## src/rtl/dca_matrix_seq_pkg.sv

```systemverilog
// rtl/dca_matrix_seq_pkg.sv - shared op/state encodings and row-counter width for the matrix register sequencer
package dca_matrix_seq_pkg;

    // Matrix dimension of the default type-1 register configuration.
    localparam int DCA_MSEQ_MATRIX_NUM_ROW = 8;

    typedef enum logic [1:0] {
        DCA_MSEQ_OP_LOAD             = 2'd0,
        DCA_MSEQ_OP_STORE            = 2'd1,
        DCA_MSEQ_OP_LOAD_XPOSE_STORE = 2'd2,
        DCA_MSEQ_OP_XPOSE            = 2'd3
    } dca_mseq_op_e;

    typedef enum logic [2:0] {
        DCA_MSEQ_ST_IDLE  = 3'd0,
        DCA_MSEQ_ST_INIT  = 3'd1,
        DCA_MSEQ_ST_LOAD  = 3'd2,
        DCA_MSEQ_ST_PAD   = 3'd3,
        DCA_MSEQ_ST_XPOSE = 3'd4,
        DCA_MSEQ_ST_DRAIN = 3'd5,
        DCA_MSEQ_ST_DONE  = 3'd6
    } dca_mseq_state_e;

    // Counter must hold the value N itself, hence N+1 codes.
    function automatic int row_cnt_bw(input int n);
        return $clog2(n + 1);
    endfunction

    localparam int BW_ROW_CNT = row_cnt_bw(DCA_MSEQ_MATRIX_NUM_ROW);

endpackage

```

## src/rtl/dca_matrix_seq_row_counter.sv

```systemverilog
// rtl/dca_matrix_seq_row_counter.sv - clear/increment row counter with terminal-count flag
module dca_matrix_seq_row_counter #(
    parameter int BW = 4
) (
    input  logic          clk,
    input  logic          rst,
    input  logic          clr,
    input  logic          inc,
    input  logic [BW-1:0] limit,
    output logic [BW-1:0] cnt,
    output logic          last
);

    logic [BW-1:0] cnt_q;
    logic [BW-1:0] cnt_d;

    always_comb begin
        cnt_d = cnt_q;
        if (clr) begin
            cnt_d = '0;
        end else if (inc) begin
            cnt_d = cnt_q + BW'(1);
        end
    end

    always_ff @(posedge clk or posedge rst) begin
        if (rst) begin
            cnt_q <= '0;
        end else begin
            cnt_q <= cnt_d;
        end
    end

    assign cnt  = cnt_q;
    // True while the row being handled now is the final one before limit.
    assign last = ((cnt_q + BW'(1)) == limit);

endmodule

```

## src/rtl/dca_matrix_register_sequencer.sv

```systemverilog
// rtl/dca_matrix_register_sequencer.sv - command sequencer for DCA matrix register load/transpose/drain, optional DCA_MATRIX_SEQ_ZERO_PAD_EN
module dca_matrix_register_sequencer
    import dca_matrix_seq_pkg::*;
#(
    parameter  int MATRIX_SIZE_PARA = 8,
    parameter  int BW_TENSOR_SCALAR = 32,
    localparam int BW_TENSOR_ROW    = MATRIX_SIZE_PARA * BW_TENSOR_SCALAR,
    localparam int BW_ROW_CNT_L     = row_cnt_bw(MATRIX_SIZE_PARA)
) (
    input  logic                     clk,
    input  logic                     rst,
    input  logic                     cmd_valid,
    output logic                     cmd_ready,
    input  logic [1:0]               cmd_op,
    input  logic [BW_ROW_CNT_L-1:0]  cmd_num_rows,
    input  logic                     cmd_init,
    input  logic                     in_valid,
    output logic                     in_ready,
    input  logic [BW_TENSOR_ROW-1:0] in_data,
    output logic                     out_valid,
    input  logic                     out_ready,
    output logic [BW_TENSOR_ROW-1:0] out_data,
    output logic                     reg_init,
    output logic                     reg_move_wenable,
    output logic [BW_TENSOR_ROW-1:0] reg_move_wdata_list,
    output logic                     reg_move_renable,
    input  logic [BW_TENSOR_ROW-1:0] reg_move_rdata_list,
    output logic                     reg_transpose,
    output logic                     busy,
    output logic                     done
);

    localparam logic [BW_ROW_CNT_L-1:0] N_CNT = BW_ROW_CNT_L'(MATRIX_SIZE_PARA);

    dca_mseq_state_e          state_q, state_d;
    dca_mseq_op_e             op_q, op_d;
    logic [BW_ROW_CNT_L-1:0]  num_rows_q, num_rows_d;
    logic [BW_ROW_CNT_L-1:0]  num_rows_cmd;
    logic [BW_ROW_CNT_L-1:0]  cnt_limit;
    logic [BW_ROW_CNT_L-1:0]  row_cnt;
    logic                     cnt_clr;
    logic                     cnt_inc;
    logic                     cnt_last;
    logic                     pad_needed;

`ifdef DCA_MATRIX_SEQ_ZERO_PAD_EN
    // Zero or out-of-range row counts fall back to a full matrix.
    assign num_rows_cmd = ((cmd_num_rows == '0) || (cmd_num_rows > N_CNT)) ? N_CNT : cmd_num_rows;
    assign pad_needed   = (num_rows_q != N_CNT);
`else
    logic unused_num_rows;
    assign unused_num_rows = ^cmd_num_rows;
    assign num_rows_cmd    = N_CNT;
    assign pad_needed      = 1'b0;
`endif

    // LOAD stops at the stream row count; PAD and DRAIN always run up to N.
    assign cnt_limit = (state_q == DCA_MSEQ_ST_LOAD) ? num_rows_q : N_CNT;
    assign cnt_inc   = ((state_q == DCA_MSEQ_ST_LOAD) && in_valid)
                     || (state_q == DCA_MSEQ_ST_PAD)
                     || ((state_q == DCA_MSEQ_ST_DRAIN) && out_ready);
    assign cnt_clr   = ((state_d == DCA_MSEQ_ST_LOAD)  && (state_q != DCA_MSEQ_ST_LOAD))
                     || ((state_d == DCA_MSEQ_ST_DRAIN) && (state_q != DCA_MSEQ_ST_DRAIN));

    dca_matrix_seq_row_counter #(
        .BW (BW_ROW_CNT_L)
    ) u_row_counter (
        .clk   (clk),
        .rst   (rst),
        .clr   (cnt_clr),
        .inc   (cnt_inc),
        .limit (cnt_limit),
        .cnt   (row_cnt),
        .last  (cnt_last)
    );

    always_comb begin
        state_d             = state_q;
        op_d                = op_q;
        num_rows_d          = num_rows_q;
        cmd_ready           = 1'b0;
        in_ready            = 1'b0;
        out_valid           = 1'b0;
        reg_init            = 1'b0;
        reg_move_wenable    = 1'b0;
        reg_move_wdata_list = '0;
        reg_move_renable    = 1'b0;
        reg_transpose       = 1'b0;
        done                = 1'b0;

        case (state_q)
            DCA_MSEQ_ST_IDLE: begin
                cmd_ready = 1'b1;
                if (cmd_valid) begin
                    op_d       = dca_mseq_op_e'(cmd_op);
                    num_rows_d = num_rows_cmd;
                    case (dca_mseq_op_e'(cmd_op))
                        DCA_MSEQ_OP_STORE: state_d = DCA_MSEQ_ST_DRAIN;
                        DCA_MSEQ_OP_XPOSE: state_d = DCA_MSEQ_ST_XPOSE;
                        default:           state_d = cmd_init ? DCA_MSEQ_ST_INIT : DCA_MSEQ_ST_LOAD;
                    endcase
                end
            end
            DCA_MSEQ_ST_INIT: begin
                reg_init = 1'b1;
                state_d  = DCA_MSEQ_ST_LOAD;
            end
            DCA_MSEQ_ST_LOAD: begin
                in_ready            = 1'b1;
                reg_move_wenable    = in_valid;
                reg_move_wdata_list = in_data;
                if (in_valid && cnt_last) begin
                    if (pad_needed) begin
                        state_d = DCA_MSEQ_ST_PAD;
                    end else if (op_q == DCA_MSEQ_OP_LOAD_XPOSE_STORE) begin
                        state_d = DCA_MSEQ_ST_XPOSE;
                    end else begin
                        state_d = DCA_MSEQ_ST_DONE;
                    end
                end
            end
            DCA_MSEQ_ST_PAD: begin
                // Zero rows push the short stream up so it still ends at row 0.
                reg_move_wenable = 1'b1;
                if (cnt_last) begin
                    state_d = (op_q == DCA_MSEQ_OP_LOAD_XPOSE_STORE) ? DCA_MSEQ_ST_XPOSE : DCA_MSEQ_ST_DONE;
                end
            end
            DCA_MSEQ_ST_XPOSE: begin
                reg_transpose = 1'b1;
                state_d = (op_q == DCA_MSEQ_OP_LOAD_XPOSE_STORE) ? DCA_MSEQ_ST_DRAIN : DCA_MSEQ_ST_DONE;
            end
            DCA_MSEQ_ST_DRAIN: begin
                out_valid        = 1'b1;
                reg_move_renable = out_ready;
                if (out_ready && cnt_last) begin
                    state_d = DCA_MSEQ_ST_DONE;
                end
            end
            DCA_MSEQ_ST_DONE: begin
                done    = 1'b1;
                state_d = DCA_MSEQ_ST_IDLE;
            end
            default: begin
                state_d = DCA_MSEQ_ST_IDLE;
            end
        endcase
    end

    always_ff @(posedge clk or posedge rst) begin
        if (rst) begin
            state_q    <= DCA_MSEQ_ST_IDLE;
            op_q       <= DCA_MSEQ_OP_LOAD;
            num_rows_q <= N_CNT;
        end else begin
            state_q    <= state_d;
            op_q       <= op_d;
            num_rows_q <= num_rows_d;
        end
    end

    assign out_data = reg_move_rdata_list;
    assign busy     = (state_q != DCA_MSEQ_ST_IDLE);

endmodule
```

## config.mk

```make
export PLATFORM = ihp-sg13g2
export DESIGN_NAME = dca_matrix_register_sequencer
export DESIGN_NICKNAME = d
export VERILOG_FILES = /design/src/rtl/dca_matrix_seq_pkg.sv /design/src/rtl/dca_matrix_seq_row_counter.sv /design/src/rtl/dca_matrix_register_sequencer.sv
export SDC_FILE = /design/constraint.sdc
export NUM_CORES = 1
export LEC_CHECK = 0
export ABC_AREA = 1
export ABC_CLOCK_PERIOD_IN_PS = 1400
export BUFFER_PORTS_ARGS = -buffer_cell sg13g2_buf_2
export CORE_AREA = 18 18 336 339
export DETAILED_ROUTE_END_ITERATION = 8
export DIE_AREA = 0 0 354 357
export HOLD_SLACK_MARGIN = 0.08
export PLACE_DENSITY = 0.3
export SETUP_SLACK_MARGIN = 0.15
export SLEW_MARGIN = 30
export SYNTH_ARGS = -nofsm -noshare
export SYNTH_HDL_FRONTEND = slang
export SYNTH_SLANG_ARGS = --single-unit
export TNS_END_PERCENT = 50
```

## constraint.sdc

```tcl
create_clock -name clk -period 1.4 [get_ports clk]
set_clock_uncertainty 0.05 [all_clocks]
set_input_delay 0.21 -clock clk [delete_from_list [all_inputs] [get_ports clk]]
set_output_delay 0.21 -clock clk [all_outputs]
set_load 0.02 [all_outputs]
```

Word-level counts from Yosys, hierarchy flattened
Index checks and enable logic that the tools add are counted.
{"block": "op_classes", "addsub": 1, "n_eq_ne": 14, "n_mux": 20, "n_reduce_logical": 13}
{"operator": "256-bit 2-to-1 mux", "n": 1}
{"operator": "3-bit one-hot mux with 6 select lines", "n": 1}
{"operator": "3-bit == test, second input constant", "n": 4}
{"operator": "3-bit 2-to-1 mux", "n": 4}
{"operator": "3-bit by 2-bit == test with 1-bit output, second input constant", "n": 3}
{"operator": "4-bit 2-to-1 mux", "n": 2}
{"operator": "1-bit 2-to-1 mux", "n": 7}
{"operator": "1-bit logical AND", "n": 6}
{"operator": "2-bit 2-to-1 mux", "n": 3}
{"operator": "3-bit one-hot mux with 2 select lines", "n": 1}
{"operator": "4-bit by 1-bit adder with 4-bit output, second input constant", "n": 1}
{"operator": "2-bit == test, second input constant", "n": 2}
{"operator": "4-bit == test, second input constant", "n": 1}
{"operator": "3-bit by 1-bit == test with 1-bit output, second input constant", "n": 1}
{"operator": "3-bit zero test", "n": 1}
{"operator": "1-bit logical OR", "n": 3}
{"operator": "3-bit by 2-bit inequality test with 1-bit output, second input constant", "n": 1}
{"operator": "3-bit inequality test, second input constant", "n": 1}
{"operator": "3-bit nonzero test", "n": 1}
{"operator": "2-bit by 1-bit == test with 1-bit output, second input constant", "n": 1}
{"operator": "1-bit one-hot mux with 2 select lines", "n": 1}
{"operator": "2-bit AND reduction", "n": 1}
{"operator": "2-bit nonzero test", "n": 1}
{"block": "word_totals", "reg_bits": 9, "input_bits": 524, "output_inout_bits": 521, "wordCells": 51}

Longest topological paths before layout
Gate-level depths: netlist of the first run.
{"block": "logic_depth", "depth_word": 9, "mapped_depth": 10, "ltp_nobuf": 10}

Hierarchy
Synthesis of the first run repeated with hierarchy kept, for this count alone.
{"block": "hier_totals", "cells_unflattened": 644, "hier_area_um2": 6274.2}
{"mod": "dca_matrix_register_sequencer", "instances": 1, "cells_per_inst": 602, "area_per_inst_um2": 5740.8}
{"mod": "dca_matrix_seq_row_counter", "instances": 1, "cells_per_inst": 42, "area_per_inst_um2": 533.4}

Worst setup path after synthesis of the first run
Ideal clock, no wire load.
{"block": "synth_path", "path_kind": "reg-to-output", "start": "register state_q[2]", "end": "output port reg_move_wdata_list[162]", "arrival_ns": 0.985, "slack_ns": 0.155, "stages_incl_launch_ff": 8, "path_cell_list": "dfrbpq_1 inv_1 nand2_1 nor2_1 inv_1 buf_2 buf_2 nor2b_1"}
{"block": "synth_via", "elab_chain_len": 2}
{"element": "from (decl)", "line": "dca_matrix_register_sequencer.sv:35", "rtl": "dca_mseq_state_e state_q, state_d;"}
{"element": "from (signal assigned)", "line": "dca_matrix_register_sequencer.sv:156", "rtl": "state_q <= state_d;"}
{"element": "3-bit by 2-bit == test with 1-bit output", "line": "dca_matrix_register_sequencer.sv:91", "rtl": "case (state_q)"}
{"element": "256-bit 2-to-1 mux", "line": "dca_matrix_register_sequencer.sv:91"}
{"element": "to (decl)", "line": "dca_matrix_register_sequencer.sv:25", "rtl": "output logic [BW_TENSOR_ROW-1:0] reg_move_wdata_list,"}
Every way passes these cells.

Worst setup path in the final report of the first run
{"block": "layout_path", "start": "register state_q[2]", "end": "output port done"}
{"block": "layout_via", "elab_chain_len": 2}
{"element": "3-bit == test", "line": "dca_matrix_register_sequencer.sv:91"}
{"element": "1-bit 2-to-1 mux", "line": "dca_matrix_register_sequencer.sv:91"}
{"element": "to (decl)", "line": "dca_matrix_register_sequencer.sv:30", "rtl": "output logic done"}
Every way passes these cells.

==> results of run 1 <==
cell families (layout without fill, tap and decap cells):
family	count (synthesis)	count (layout)	synth area share, %
AND/OR/NAND/NOR	304	304	49.9
flip-flops	9	9	8.03
AO/OA/AOI/OAI	7	7	1.22
multiplexers	1	1	0.330
buffers and inverters	299	665	40.0
XOR/XNOR	2	2	0.529
per-layer routing:
metal | share of wire (%) | GRT usage [%]
Metal5 | 0.12 | 0
Metal3 | 53 | 8.64
Metal4 | 4.0 | 0.636
Metal2 | 43 | 8.78
cells in the mapped netlist (all sizes together):
master,instances
a21oi,2
nand3,5
mux2,1
nand2b,2
inv,15
buf,284
dfrbpq,9
a21o,1
nand2,16
xnor2,2
nor3,3
nor2b,259
and2,1
o21ai,4
nand4,1
nor2,17
state kept, by name, summed over array words and instances (netlist names):
| register | cells |
|---|---|
| u_row_counter.cnt | 4 |
| state_q | 3 |
| op_q | 2 |
final timing paths:
path                            slack, ps                                to                 start  depth (start not counted)
worst min-delay path                  250               op_q[1]$_DFFE_PP0P_             cmd_op[1]                          2
worst min register to register        250               op_q[0]$_DFFE_PP0P_   op_q[0]$_DFFE_PP0P_                          1
max in group asynchronous             750              state_q[0]$_DFF_PP0_                   rst                          3
min in group asynchronous             260               op_q[1]$_DFFE_PP0P_                   rst                          2
worst max register to register        200  u_row_counter.cnt[3]$_DFFE_PP0P_  state_q[0]$_DFF_PP0_                         10
worst max-delay path                  -10                              done  state_q[2]$_DFF_PP0_                         13
cell type report:
| class | instances | area share (%) |
|---|---|---|
| repair buffers | 646 | 70.3 |
| multi-input cells | 314 | 24.9 |
| flip-flops and latches | 9 | 3.14 |
| clock buffers | 3 | 0.968 |
| inverters | 15 | 0.671 |
| clock inverters | 1 | 0.0387 |
stage by stage:
step                power, µW  std cells  hold WS (ps)  area (µm²)
floorplan                4340        622           239        5490
global placement         8020        949           249        9020
detailed placement       7930        949           250        9020
CTS                     12500        974           243       12200
global route            15500        988           259       14100
finish                  14800        988           247       14100
power groups by stage:
stage	Sequential [µW]	Combinational (µW)	Clock, µW
final	547	13800	405
after global routing	557	14500	418
after CTS	547	11600	407
after detailed placement	548	7380	0
after global placement	548	7470	0
after floorplan	555	3790	0
repair_timing:
action / in CTS / in global routing
resized for setup: 316 / 202
setup endpoints to repair: 254 / 261
setup buffers: 21 / 14
pin swaps: 2 / 2
endpoints found under the hold margin: 0 / 0
==> impl_table.tex, run 1 <==
\begin{tabular}{lr}
\hline
Metric & Value \\
\hline
\multicolumn{2}{l}{\textbf{Synthesis}} \\
\quad Sequential area share after synthesis & 8.03\% \\
\quad Synthesized instance count & 622 \\
\quad Top area cells in the synthesized netlist & sg13g2\_nor2b\_1, sg13g2\_buf\_1, sg13g2\_dfrbpq\_1 \\
\quad Post-Syn Nets & about 1,100 \\
\quad Per-instance average area after synthesis & 8.83 µm² \\
\quad Portion of synthesized cell area occupied by the leading cell type & a little over two fifths \\
\quad Top cell type by total area after synthesis & sg13g2\_nor2b\_1 \\
\quad Post-synthesis register bit count & 9 \\
\quad Syn. warnings & 1 \\
\quad Synth Cell Area & about 5500 µm² \\
\quad Count of different cell masters after synthesis & 21 \\
\multicolumn{2}{l}{\textbf{Place}} \\
\quad Global placer's final weighted congestion & approximately 0.65 \\
\quad Pre-CTS WS & -74.9 ps \\
\quad Final HPWL from detailed placement & 43,200 µm \\
\quad Count of buffers from port buffering & 528 \\
\multicolumn{2}{l}{\textbf{Timing}} \\
\quad Endpoints failing hold & 0 \\
\quad Fmax achieved & 708 MHz \\
\quad RSZ-0062 raised after global routing & true \\
\quad Max-slew violation total from the final report & 0 \\
\quad Slew @ Worst Pin & 231 ps \\
\quad Number of max-fanout violations in the final report & 0 \\
\quad Setup violations, final & 1 \\
\quad Portion of the clock cycle consumed by the worst path in the final layout & 101\% \\
\quad Setup slack after layout & -12.6 ps \\
\quad Final Critical Period & about 1400 ps \\
\quad Total Neg Setup Slack & -12.6 ps \\
\quad Tightest slew margin relative to the limit & 90.8\% \\
\multicolumn{2}{l}{\textbf{Global route}} \\
\quad Congestion Overflow GR & 0 \\
\quad Vias in the first global route & 5,260 \\
\quad Number of antenna violations at the first check in global routing & 0 \\
\quad Largest net degree at the start of global routing & 9 \\
\quad Global-route wire length before repair & slightly below 60,000 µm \\
\quad Global routing usage summed across all routing layers & 4.51\% \\
\multicolumn{2}{l}{\textbf{Clocking}} \\
\quad Maximum number of buffers from clock root to sink & 2 \\
\quad Post-CTS clock slew at the launch and capture registers of the worst setup and hold paths & roughly 20 ps \\
\quad Number of clock buffers inserted by TritonCTS & 3 \\
\quad Clk Tree Root Cell & sg13g2\_buf\_16 \\
\quad Clock tree from TritonCTS & done \\
\quad Number of sinks on the clock net & 9 \\
\quad Clock latency on the worst-skew pair & 120 ps \\
\quad Number of buffers inserted by hold repair at cts & 0 \\
\quad H-tree depth reported by CTS & 1 \\
\multicolumn{2}{l}{\textbf{Worst setup path}} \\
\quad Kind of cell with the highest combined delay on the critical path & buffers and inverters \\
\quad CP Class & flop to primary output \\
\quad Cell seen most often among critical-path stages & sg13g2\_buf\_1 \\
\quad Max Fanout on Critical Path & 2 \\
\quad Critical path data arrival time & 1150 ps \\
\quad Required time of the worst setup path & 1140 ps \\
\quad Type of element capturing the critical path & primary output \\
\quad Critical-path cell list & inv\_2 > buf\_1 > buf\_1 > buf\_1 > buf\_1 > buf\_1 > buf\_1 > buf\_1 > buf\_1 > buf\_1 > buf\_2 > nor3\_2 > buf\_2 \\
\quad Number of buffer and inverter stages on the critical path & 12 \\
\quad Startpoint type of the worst setup path & flop \\
\quad Crit-path max cell delay & 180 ps \\
\quad CP max stage cell & sg13g2\_dfrbpq\_1 \\
\multicolumn{2}{l}{\textbf{Floorplan}} \\
\quad Taps Inserted & 0 \\
\quad Initial Utilization & 5.44\% \\
\quad FP Rows & 84 \\
\quad Total die area & 126,000 µm² \\
\quad Chip height & 357 µm \\
\quad Top-level port count & 1,045 \\
\quad Standard cell core area & roughly 100,000 µm² \\
\quad Width of the die & 354 µm \\
\multicolumn{2}{l}{\textbf{Routing}} \\
\quad DRC violations left & 0 \\
\quad Iteration count of the initial detailed-routing pass & 4 \\
\quad Vias post-DR & around 4,700 \\
\quad WL Metal4 & 1860 µm \\
\quad Via-to-Cell Ratio & 4.80 \\
\quad Wire length on Metal3 & about 25,000 µm \\
\quad Post-DR wirelength/cell & 47.3 µm \\
\quad Number of nets still failing antenna checks after routing & 0 \\
\quad Metal2 wire length & between 15,000 and 20,000 µm \\
\quad DRC marker count from the first detailed-route iteration & 266 \\
\quad Final Routed Wirelength & 46,800 µm \\
\multicolumn{2}{l}{\textbf{Power}} \\
\quad Seq pwr share & 3.7\% \\
\quad Sw Pwr & between 5000 and 6000 µW \\
\quad Worst vdd ir & 0.00795 V \\
\quad LEAKAGE & about 5.6 µW \\
\quad Pwr per Cell Area & 1050 nW/µm² \\
\quad Design internal power & 8940 µW \\
\quad Net Sw Frac & 39.5\% \\
\quad Clock network power share & under 10\% \\
\quad Relative contribution of combinational cells to total power & 93.6\% \\
\multicolumn{2}{l}{\textbf{Layout}} \\
\quad Fill cell count & 7,443 \\
\quad Layout cell share with drive strength beyond 1 & 82.6\% \\
\quad Highest-count cells in the layout ignoring fill and taps & sg13g2\_buf\_2, sg13g2\_nor2b\_2, sg13g2\_buf\_8 \\
\quad Number of diodes added for antenna fixing & 0 \\
\quad Most common library cell in the layout ignoring fill and taps & sg13g2\_buf\_2 \\
\quad Post-route core utilization & 13.9\% \\
\quad Area added between synthesis and finish & 156\% \\
\quad Final Net Count & roughly 1,500 \\
\quad Multi-input gate area & about 3500 µm² \\
\quad Combined flip-flop and latch cell area & 441 µm² \\
\multicolumn{2}{l}{\textbf{Run}} \\
\quad Count of maximum capacitance violations & 0 \\
\multicolumn{2}{l}{\textbf{Hold path}} \\
\quad Type of the tightest min-delay check & input port to flop \\
\multicolumn{2}{l}{\textbf{Status}} \\
\quad Result of the run & finished with violations \\
\quad Failing checks & setup timing \\
\hline
\end{tabular}
Power figures use the tool's default switching activity.
==> run 2, diff against run 1 <==
--- a/config.mk
+++ b/config.mk
@@ -6,13 +6,15 @@
 export NUM_CORES = 1
 export LEC_CHECK = 0
 export ABC_AREA = 1
-export ABC_CLOCK_PERIOD_IN_PS = 1400
+export ABC_CLOCK_PERIOD_IN_PS = 1750
 export BUFFER_PORTS_ARGS = -buffer_cell sg13g2_buf_2
-export CORE_AREA = 18 18 336 339
+export CELL_PAD_IN_SITES_DETAIL_PLACEMENT = 1
+export CELL_PAD_IN_SITES_GLOBAL_PLACEMENT = 1
+export CORE_AREA = 18 18 338 341
 export DETAILED_ROUTE_END_ITERATION = 8
-export DIE_AREA = 0 0 354 357
+export DIE_AREA = 0 0 356 359
 export HOLD_SLACK_MARGIN = 0.08
-export PLACE_DENSITY = 0.3
+export PLACE_DENSITY = 0.43
 export SETUP_SLACK_MARGIN = 0.15
 export SLEW_MARGIN = 30
 export SYNTH_ARGS = -nofsm -noshare
==> constraint.sdc (replaced) <==
create_clock -name clk -period 1.75 [get_ports clk]
set_clock_uncertainty 0.05 [all_clocks]
set_input_delay 0.2625 -clock clk [delete_from_list [all_inputs] [get_ports clk]]
set_output_delay 0.2625 -clock clk [all_outputs]
set_load 0.02 [all_outputs]
==> impl_table.tex, run 2 (synthesis results as in run 1) <==
\begin{tabular}{lr}
\hline
Metric & Value \\
\hline
\multicolumn{2}{l}{\textbf{Status}} \\
\quad Result of the run & finished, final reports clean \\
\multicolumn{2}{l}{\textbf{Timing}} \\
\quad Max-slew violation total from the final report & 0 (unchanged) \\
\quad Setup violations, final & 0 (-1) \\
\quad Slew @ Worst Pin & 237 ps (+6.25 ps) \\
\quad Number of max-fanout violations in the final report & 0 (unchanged) \\
\quad RSZ-0062 raised after global routing & false \\
\quad Setup slack after layout & 270 ps (+283 ps) \\
\quad Total Neg Setup Slack & 0 ps (+12.6 ps) \\
\quad Portion of the clock cycle consumed by the worst path in the final layout & 84.5\% \\
\quad Fmax achieved & 676 MHz \\
\quad Final Critical Period & 1480 ps \\
\quad Tightest slew margin relative to the limit & 90.5\% (-0.25 points) \\
\quad Endpoints failing hold & 0 (unchanged) \\
\multicolumn{2}{l}{\textbf{Worst setup path}} \\
\quad Max Fanout on Critical Path & 7 (+5) \\
\quad Startpoint type of the worst setup path & flop \\
\quad FF-to-FF path depth & 10 (unchanged) \\
\quad Cell seen most often among critical-path stages & sg13g2\_buf\_2 \\
\quad CP max stage cell & sg13g2\_dfrbpq\_1 \\
\quad CP Class & flop to primary output \\
\quad Critical path data arrival time & 1170 ps (+20 ps) \\
\quad Required time of the worst setup path & 1440 ps (+300 ps) \\
\quad Type of element capturing the critical path & primary output \\
\quad Register-to-register setup slack & 560 ps (+360 ps) \\
\quad Launching point of the worst reg2reg path & state\_q[0]\$\_DFF\_PP0\_ \\
\quad Crit Reg-Reg Endpoint & u\_row\_counter.cnt[3]\$\_DFFE\_PP0P\_ \\
\quad Critical-path cell list & inv\_1 > nand2\_2 > nor2\_2 > inv\_2 > buf\_2 > buf\_1 > buf\_2 > nor2b\_1 > buf\_2 \\
\quad Crit-path max cell delay & 170 ps (about the same) \\
\multicolumn{2}{l}{\textbf{Layout}} \\
\quad Highest-count cells in the layout ignoring fill and taps & sg13g2\_buf\_2, sg13g2\_nor2b\_1, sg13g2\_buf\_1 \\
\quad Area added between synthesis and finish & 61.7\% \\
\quad Final non-filler cell total & 927 (-6.2\%) \\
\quad Number of flip-flops under the largest register name & 4 (unchanged) \\
\quad Most common library cell in the layout ignoring fill and taps & sg13g2\_buf\_2 \\
\quad Final Net Count & 1,452 (-4.0\%) \\
\quad Post-route core utilization & 8.64\% (-5.3 points) \\
\quad Layout cell share with drive strength beyond 1 & 62.8\% (-20 points) \\
\quad Number of diodes added for antenna fixing & 0 (unchanged) \\
\multicolumn{2}{l}{\textbf{Floorplan}} \\
\quad Initial Utilization & 5.35\% (-0.096 points) \\
\quad Standard cell core area & 103,000 µm² (+1.8\%) \\
\quad Top-level port count & 1,045 (unchanged) \\
\quad Total die area & 128,000 µm² (+1.1\%) \\
\quad FP Rows & 85 (+1.2\%) \\
\quad Chip height & 359 µm (+0.56\%) \\
\quad Width of the die & 356 µm (+0.56\%) \\
\quad Taps Inserted & 0 (unchanged) \\
\multicolumn{2}{l}{\textbf{Routing}} \\
\quad Wire length on Metal3 & 24,900 µm (about the same) \\
\quad Metal2 wire length & 18,300 µm (-8.5\%) \\
\quad Final Routed Wirelength & 44,600 µm (-4.6\%) \\
\quad Iteration count of the initial detailed-routing pass & 4 (unchanged) \\
\quad DRC violations left & 0 (unchanged) \\
\quad Vias post-DR & 4,444 (-6.3\%) \\
\quad DRC marker count from the first detailed-route iteration & 103 (-61\%) \\
\quad Post-DR wirelength/cell & 48.2 µm (+1.7\%) \\
\quad WL Metal4 & 1410 µm (-24\%) \\
\quad Number of nets still failing antenna checks after routing & 0 (unchanged) \\
\quad Via-to-Cell Ratio & 4.79 (-0.12\%) \\
\multicolumn{2}{l}{\textbf{Power}} \\
\quad Design internal power & 2660 µW (-70\%) \\
\quad LEAKAGE & 5.82 µW (+3.5\%) \\
\quad Sw Pwr & 3540 µW (-39\%) \\
\quad Net Sw Frac & 57.0\% (+17 points) \\
\quad Clock network power share & 5.2\% (+2.5 points) \\
\quad Seq pwr share & 7.0\% (+3.3 points) \\
\quad Worst vdd ir & 0.00335 V (-58\%) \\
\quad Power after layout & 6220 µW (-58\%) \\
\quad Pwr per Cell Area & 700 nW/µm² (-34\%) \\
\quad Relative contribution of combinational cells to total power & 87.7\% (-5.9 points) \\
\multicolumn{2}{l}{\textbf{Place}} \\
\quad Count of buffers from port buffering & 528 (unchanged) \\
\quad Cell Count Post-Placement & 923 (-2.7\%) \\
\quad Final HPWL from detailed placement & 42,400 µm (-2.0\%) \\
\quad Global placer's final weighted congestion & 0.622 (-4.6\%) \\
\quad Pre-CTS WS & 134 ps (+208 ps) \\
\multicolumn{2}{l}{\textbf{Global route}} \\
\quad Congestion Overflow GR & 0 (unchanged) \\
\quad Global-route wire length before repair & 56,000 µm (-4.7\%) \\
\quad Vias in the first global route & 5,191 (-1.3\%) \\
\quad Number of antenna violations at the first check in global routing & 2 (+2) \\
\quad Largest net degree at the start of global routing & 9 (unchanged) \\
\quad Global routing usage summed across all routing layers & 4.24\% (-0.27 points) \\
\multicolumn{2}{l}{\textbf{Hold path}} \\
\quad Worst Hold End & op\_q[0]\$\_DFFE\_PP0P\_ \\
\quad Start point of the worst min-delay path & op\_q[0]\$\_DFFE\_PP0P\_ \\
\quad Type of the tightest min-delay check & flop to flop \\
\quad Hold path cells & 1 (-1) \\
\multicolumn{2}{l}{\textbf{Clocking}} \\
\quad Number of setup buffers added after CTS & 0 (-100\%) \\
\quad Post-CTS sizing & 20 (-94\%) \\
\quad Maximum number of buffers from clock root to sink & 2 (unchanged) \\
\quad Clock latency on the worst-skew pair & 120 ps (about the same) \\
\quad H-tree depth reported by CTS & 1 (unchanged) \\
\quad Clock tree from TritonCTS & done \\
\quad Number of buffers inserted by hold repair at cts & 0 (unchanged) \\
\quad Number of sinks on the clock net & 9 (unchanged) \\
\quad Post-CTS clock slew at the launch and capture registers of the worst setup and hold paths & 20 ps (about the same) \\
\quad Clk Tree Root Cell & sg13g2\_buf\_16 \\
\quad Number of clock buffers inserted by TritonCTS & 3 (unchanged) \\
\multicolumn{2}{l}{\textbf{Run}} \\
\quad Count of maximum capacitance violations & 0 (unchanged) \\
\hline
\end{tabular}
==> run 2: changes by cell type in the layout (fill, tap and decap cells not counted), sizes merged <==
cell	previous run	this run
buf	649	588
==> run 2: per-stage QoR <==
stage	hold WS (ps)	instance area (µm²)
3_3_place_gp	249	8610
2_1_floorplan	239	5490
5_1_grt	272	8880
4_1_cts	260	8800
3_5_place_dp	254	8610
6_report	255	8880
==> run 2: final cells by class <==
| cell class | count | area [µm²] |
|---|---|---|
| repair buffers | 585 | 5310 |
| fillers | 8236 | 93800 |
| clock inverters | 1 | 5.44 |
| multi-input cells | 314 | 2890 |
| clock buffers | 3 | 136 |
| flip-flops and latches | 9 | 441 |
| inverters | 15 | 88.9 |
==> run 2: how the worst max path moves through the flow <==
stage / depth (start not counted) / from / endpoint
detailed placement: 10 / state_q[2]$_DFF_PP0_ / reg_move_wdata_list[252]
CTS: 9 / state_q[2]$_DFF_PP0_ / reg_move_wdata_list[253]
global route: 10 / state_q[2]$_DFF_PP0_ / reg_move_wdata_list[202]
floorplan: 7 / state_q[2]$_DFF_PP0_ / reg_move_wdata_list[162]
finish: 9 / state_q[2]$_DFF_PP0_ / reg_move_wdata_list[166]
global placement: 10 / state_q[2]$_DFF_PP0_ / reg_move_wdata_list[30]
==> run 2: critical path: cells and delay by family (launching register included) <==
family                 cells  cell delay, ps
buffers and inverters      6             610
AND/OR/NAND/NOR            3             250
flip-flops                 1             170
==> run 2: power by group through the flow <==
stage / registers [µW] / clock network [µW] / logic, µW
detailed placement: 440 / 0 / 5420
floorplan: 444 / 0 / 3030
CTS: 438 / 325 / 5510
finish: 438 / 326 / 5450
global placement: 438 / 0 / 5440
global route: 445 / 335 / 5940
==> run 2: layer usage <==
layer	GRT usage [%]	up-vias	part of all wire [%]
Metal5	0	-	0.067
Metal4	0.648	6	3.2
Metal3	8.38	120	56
Metal2	7.89	2109	41
Metal1	-	2209	-
==> run 3, diff against run 2 <==
--- a/config.mk
+++ b/config.mk
@@ -6,15 +6,15 @@
 export NUM_CORES = 1
 export LEC_CHECK = 0
 export ABC_AREA = 1
-export ABC_CLOCK_PERIOD_IN_PS = 1750
+export ABC_CLOCK_PERIOD_IN_PS = 1400
 export BUFFER_PORTS_ARGS = -buffer_cell sg13g2_buf_2
 export CELL_PAD_IN_SITES_DETAIL_PLACEMENT = 1
 export CELL_PAD_IN_SITES_GLOBAL_PLACEMENT = 1
-export CORE_AREA = 18 18 338 341
+export CORE_AREA = 18 18 344 347
 export DETAILED_ROUTE_END_ITERATION = 8
-export DIE_AREA = 0 0 356 359
+export DIE_AREA = 0 0 362 365
 export HOLD_SLACK_MARGIN = 0.08
-export PLACE_DENSITY = 0.43
+export PLACE_DENSITY = 0.42
 export SETUP_SLACK_MARGIN = 0.15
 export SLEW_MARGIN = 30
 export SYNTH_ARGS = -nofsm -noshare
==> constraint.sdc (replaced) <==
create_clock -name clk -period 1.4 [get_ports clk]
set_clock_uncertainty 0.05 [all_clocks]
set_input_delay 0.21 -clock clk [delete_from_list [all_inputs] [get_ports clk]]
set_output_delay 0.21 -clock clk [all_outputs]
set_load 0.02 [all_outputs]
==> impl_table.tex, run 3 (synthesis results as in run 1) <==
\begin{tabular}{lr}
\hline
Metric & Value \\
\hline
\multicolumn{2}{l}{\textbf{Global route}} \\
\quad Vias in the first global route & 5,464 (+5.3\%) \\
\quad Number of antenna violations at the first check in global routing & 6 (+4) \\
\quad Largest net degree at the start of global routing & 9 (unchanged) \\
\quad Global routing usage summed across all routing layers & 4.60\% (+0.36 points) \\
\quad Congestion Overflow GR & 0 (unchanged) \\
\quad Global-route wire length before repair & 62,200 µm (+11\%) \\
\multicolumn{2}{l}{\textbf{Power}} \\
\quad Worst vdd ir & 0.00759 V (+130\%) \\
\quad LEAKAGE & 5.82 µW (about the same) \\
\quad Pwr per Cell Area & 1080 nW/µm² (+54\%) \\
\multicolumn{2}{l}{\textbf{Layout}} \\
\quad Most common library cell in the layout ignoring fill and taps & sg13g2\_buf\_2 \\
\quad Final Net Count & 1,514 (+4.3\%) \\
\quad Number of flip-flops under the largest register name & 4 (unchanged) \\
\quad Number of diodes added for antenna fixing & 0 (unchanged) \\
\quad Area added between synthesis and finish & 178\% \\
\quad Highest-count cells in the layout ignoring fill and taps & sg13g2\_buf\_2, sg13g2\_buf\_8, sg13g2\_nor2b\_2 \\
\quad Layout cell share with drive strength beyond 1 & 84.4\% (+22 points) \\
\quad Final non-filler cell area & 15,200 µm² (+72\%) \\
\multicolumn{2}{l}{\textbf{Routing}} \\
\quad Final Routed Wirelength & 51,700 µm (+16\%) \\
\quad Number of nets still failing antenna checks after routing & 0 (unchanged) \\
\quad Via-to-Cell Ratio & 4.99 (+4.2\%) \\
\quad Top Layer Used & Metal5 \\
\quad WL Metal4 & 1900 µm (+34\%) \\
\quad Iteration count of the initial detailed-routing pass & 4 (unchanged) \\
\quad Vias post-DR & 4,940 (+11\%) \\
\quad DRC violations left & 0 (unchanged) \\
\quad Metal2 wire length & 21,600 µm (+18\%) \\
\quad Post-DR wirelength/cell & 52.2 µm (+8.5\%) \\
\quad DRC marker count from the first detailed-route iteration & 256 (+150\%) \\
\quad Wire length on Metal3 & 28,100 µm (+13\%) \\
\multicolumn{2}{l}{\textbf{Run}} \\
\quad Count of maximum capacitance violations & 0 (unchanged) \\
\multicolumn{2}{l}{\textbf{Clocking}} \\
\quad H-tree depth reported by CTS & 1 (unchanged) \\
\quad Maximum number of buffers from clock root to sink & 2 (unchanged) \\
\quad Number of sinks on the clock net & 9 (unchanged) \\
\quad Clock tree from TritonCTS & done \\
\quad Clk Tree Root Cell & sg13g2\_buf\_16 \\
\quad Clock latency on the worst-skew pair & 120 ps (about the same) \\
\quad Number of clock buffers inserted by TritonCTS & 3 (unchanged) \\
\quad Post-CTS clock slew at the launch and capture registers of the worst setup and hold paths & 20 ps (about the same) \\
\multicolumn{2}{l}{\textbf{Timing}} \\
\quad Endpoints failing hold & 0 (unchanged) \\
\quad Slew @ Worst Pin & 234 ps (-3.58 ps) \\
\quad Fmax achieved & about 700 MHz \\
\quad Portion of the clock cycle consumed by the worst path in the final layout & 103\% \\
\quad RSZ-0062 raised after global routing & true \\
\quad Number of max-fanout violations in the final report & 0 (unchanged) \\
\quad Total Neg Setup Slack & -47.5 ps (-47.5 ps) \\
\quad Tightest slew margin relative to the limit & 90.7\% (+0.14 points) \\
\quad Setup violations, final & 1 (+1) \\
\quad Setup slack after layout & -47.5 ps (-318 ps) \\
\quad Final Critical Period & between 1000 and 1500 ps \\
\quad Max-slew violation total from the final report & 0 (unchanged) \\
\quad Worst Hold Slack & 244 ps (-10.3 ps) \\
\multicolumn{2}{l}{\textbf{Hold path}} \\
\quad Type of the tightest min-delay check & input port to flop \\
\multicolumn{2}{l}{\textbf{Place}} \\
\quad Pre-CTS WS & -103 ps (-236 ps) \\
\quad Count of buffers from port buffering & 528 (unchanged) \\
\quad Global placer's final weighted congestion & 0.641 (+3.1\%) \\
\quad Placed instance area & 9010 µm² (+4.6\%) \\
\quad Final HPWL from detailed placement & 46,200 µm (+9.0\%) \\
\multicolumn{2}{l}{\textbf{Floorplan}} \\
\quad Initial Utilization & 5.19\% (-0.16 points) \\
\quad Width of the die & 362 µm (+1.7\%) \\
\quad Top-level port count & 1,045 (unchanged) \\
\quad FP Rows & 86 (+1.2\%) \\
\quad Chip height & 365 µm (+1.7\%) \\
\quad Total die area & 132,000 µm² (+3.4\%) \\
\quad Taps Inserted & 0 (unchanged) \\
\quad Standard cell core area & 106,000 µm² (+3.0\%) \\
\multicolumn{2}{l}{\textbf{Worst setup path}} \\
\quad Startpoint type of the worst setup path & flop \\
\quad Type of element capturing the critical path & primary output \\
\quad Critical path data arrival time & 1190 ps (+20 ps) \\
\quad Max Fanout on Critical Path & 2 (-5) \\
\quad Required time of the worst setup path & 1140 ps (-300 ps) \\
\quad CP Class & flop to primary output \\
\multicolumn{2}{l}{\textbf{Status}} \\
\quad Result of the run & finished with violations \\
\quad Failing checks & setup timing \\
\hline
\end{tabular}
==> run 3: cell count changes in the layout (fill, tap and decap cells not counted), sizes merged <==
cell  change
buf      +62
==> run 3: stage by stage <==
step	util (%)	power, µW	instances
floorplan	-	4340	622
CTS	10.6	11400	977
global route	14.4	17100	989
finish	14.4	16400	989
global placement	8.51	8000	954
detailed placement	8.52	8000	955
==> run 3: final timing paths <==
check,slack [ps],from,to,cells past startpoint
max,-50,state_q[2]$_DFF_PP0_,in_ready,14
min,240,cmd_op[1],op_q[1]$_DFFE_PP0P_,2
max reg2reg,40,state_q[2]$_DFF_PP0_,u_row_counter.cnt[3]$_DFFE_PP0P_,17
min reg2reg,260,op_q[0]$_DFFE_PP0P_,op_q[0]$_DFFE_PP0P_,1
max in group asynchronous,760,rst,u_row_counter.cnt[0]$_DFFE_PP0P_,3
min in group asynchronous,250,rst,op_q[1]$_DFFE_PP0P_,2
==> run 3: repair_timing <==
item,CTS,global route
endpoints found under the setup margin,255,261
pin swaps,1,5
resized for setup,227,404
hold buffers,0,0
setup buffers,18,12
==> run 3: area by class of cell <==
cell class | count | area [µm²]
Clock buffer | 3 | 136
Clock inverter | 1 | 5.44
Fill cell | 8002 | 90600
Inverter | 15 | 90.7
Multi-Input combinational cell | 314 | 3580
Sequential cell | 9 | 441
Timing Repair Buffer | 647 | 11000
==> run 3: power by group <==
part | total [µW] | internal, µW | switching [µW]
Clock | 407 | 313 | 87.7
Sequential | 548 | 503 | 44.9
Combinational | 15500 | 9230 | 6240
==> run 3: critical path: stages (launching register included) <==
cell and delay [ps]:
sg13g2_dfrbpq_1 170, sg13g2_inv_2 30, sg13g2_nand2_2 50, sg13g2_nor2_2 80
sg13g2_buf_1 80, sg13g2_buf_1 60, sg13g2_buf_1 60, sg13g2_buf_1 60
sg13g2_buf_1 60, sg13g2_buf_1 70, sg13g2_buf_2 70, sg13g2_buf_2 70
sg13g2_buf_1 60, sg13g2_buf_2 70, sg13g2_buf_8 70
==> run 3: metal layers <==
| metal | vias to the layer above | track usage [%] |
|---|---|---|
| Metal1 | 2339 | - |
| Metal2 | 2435 | 8.49 |
| Metal3 | 152 | 9.12 |
| Metal4 | 14 | 0.745 |
| Metal5 | - | 0 |
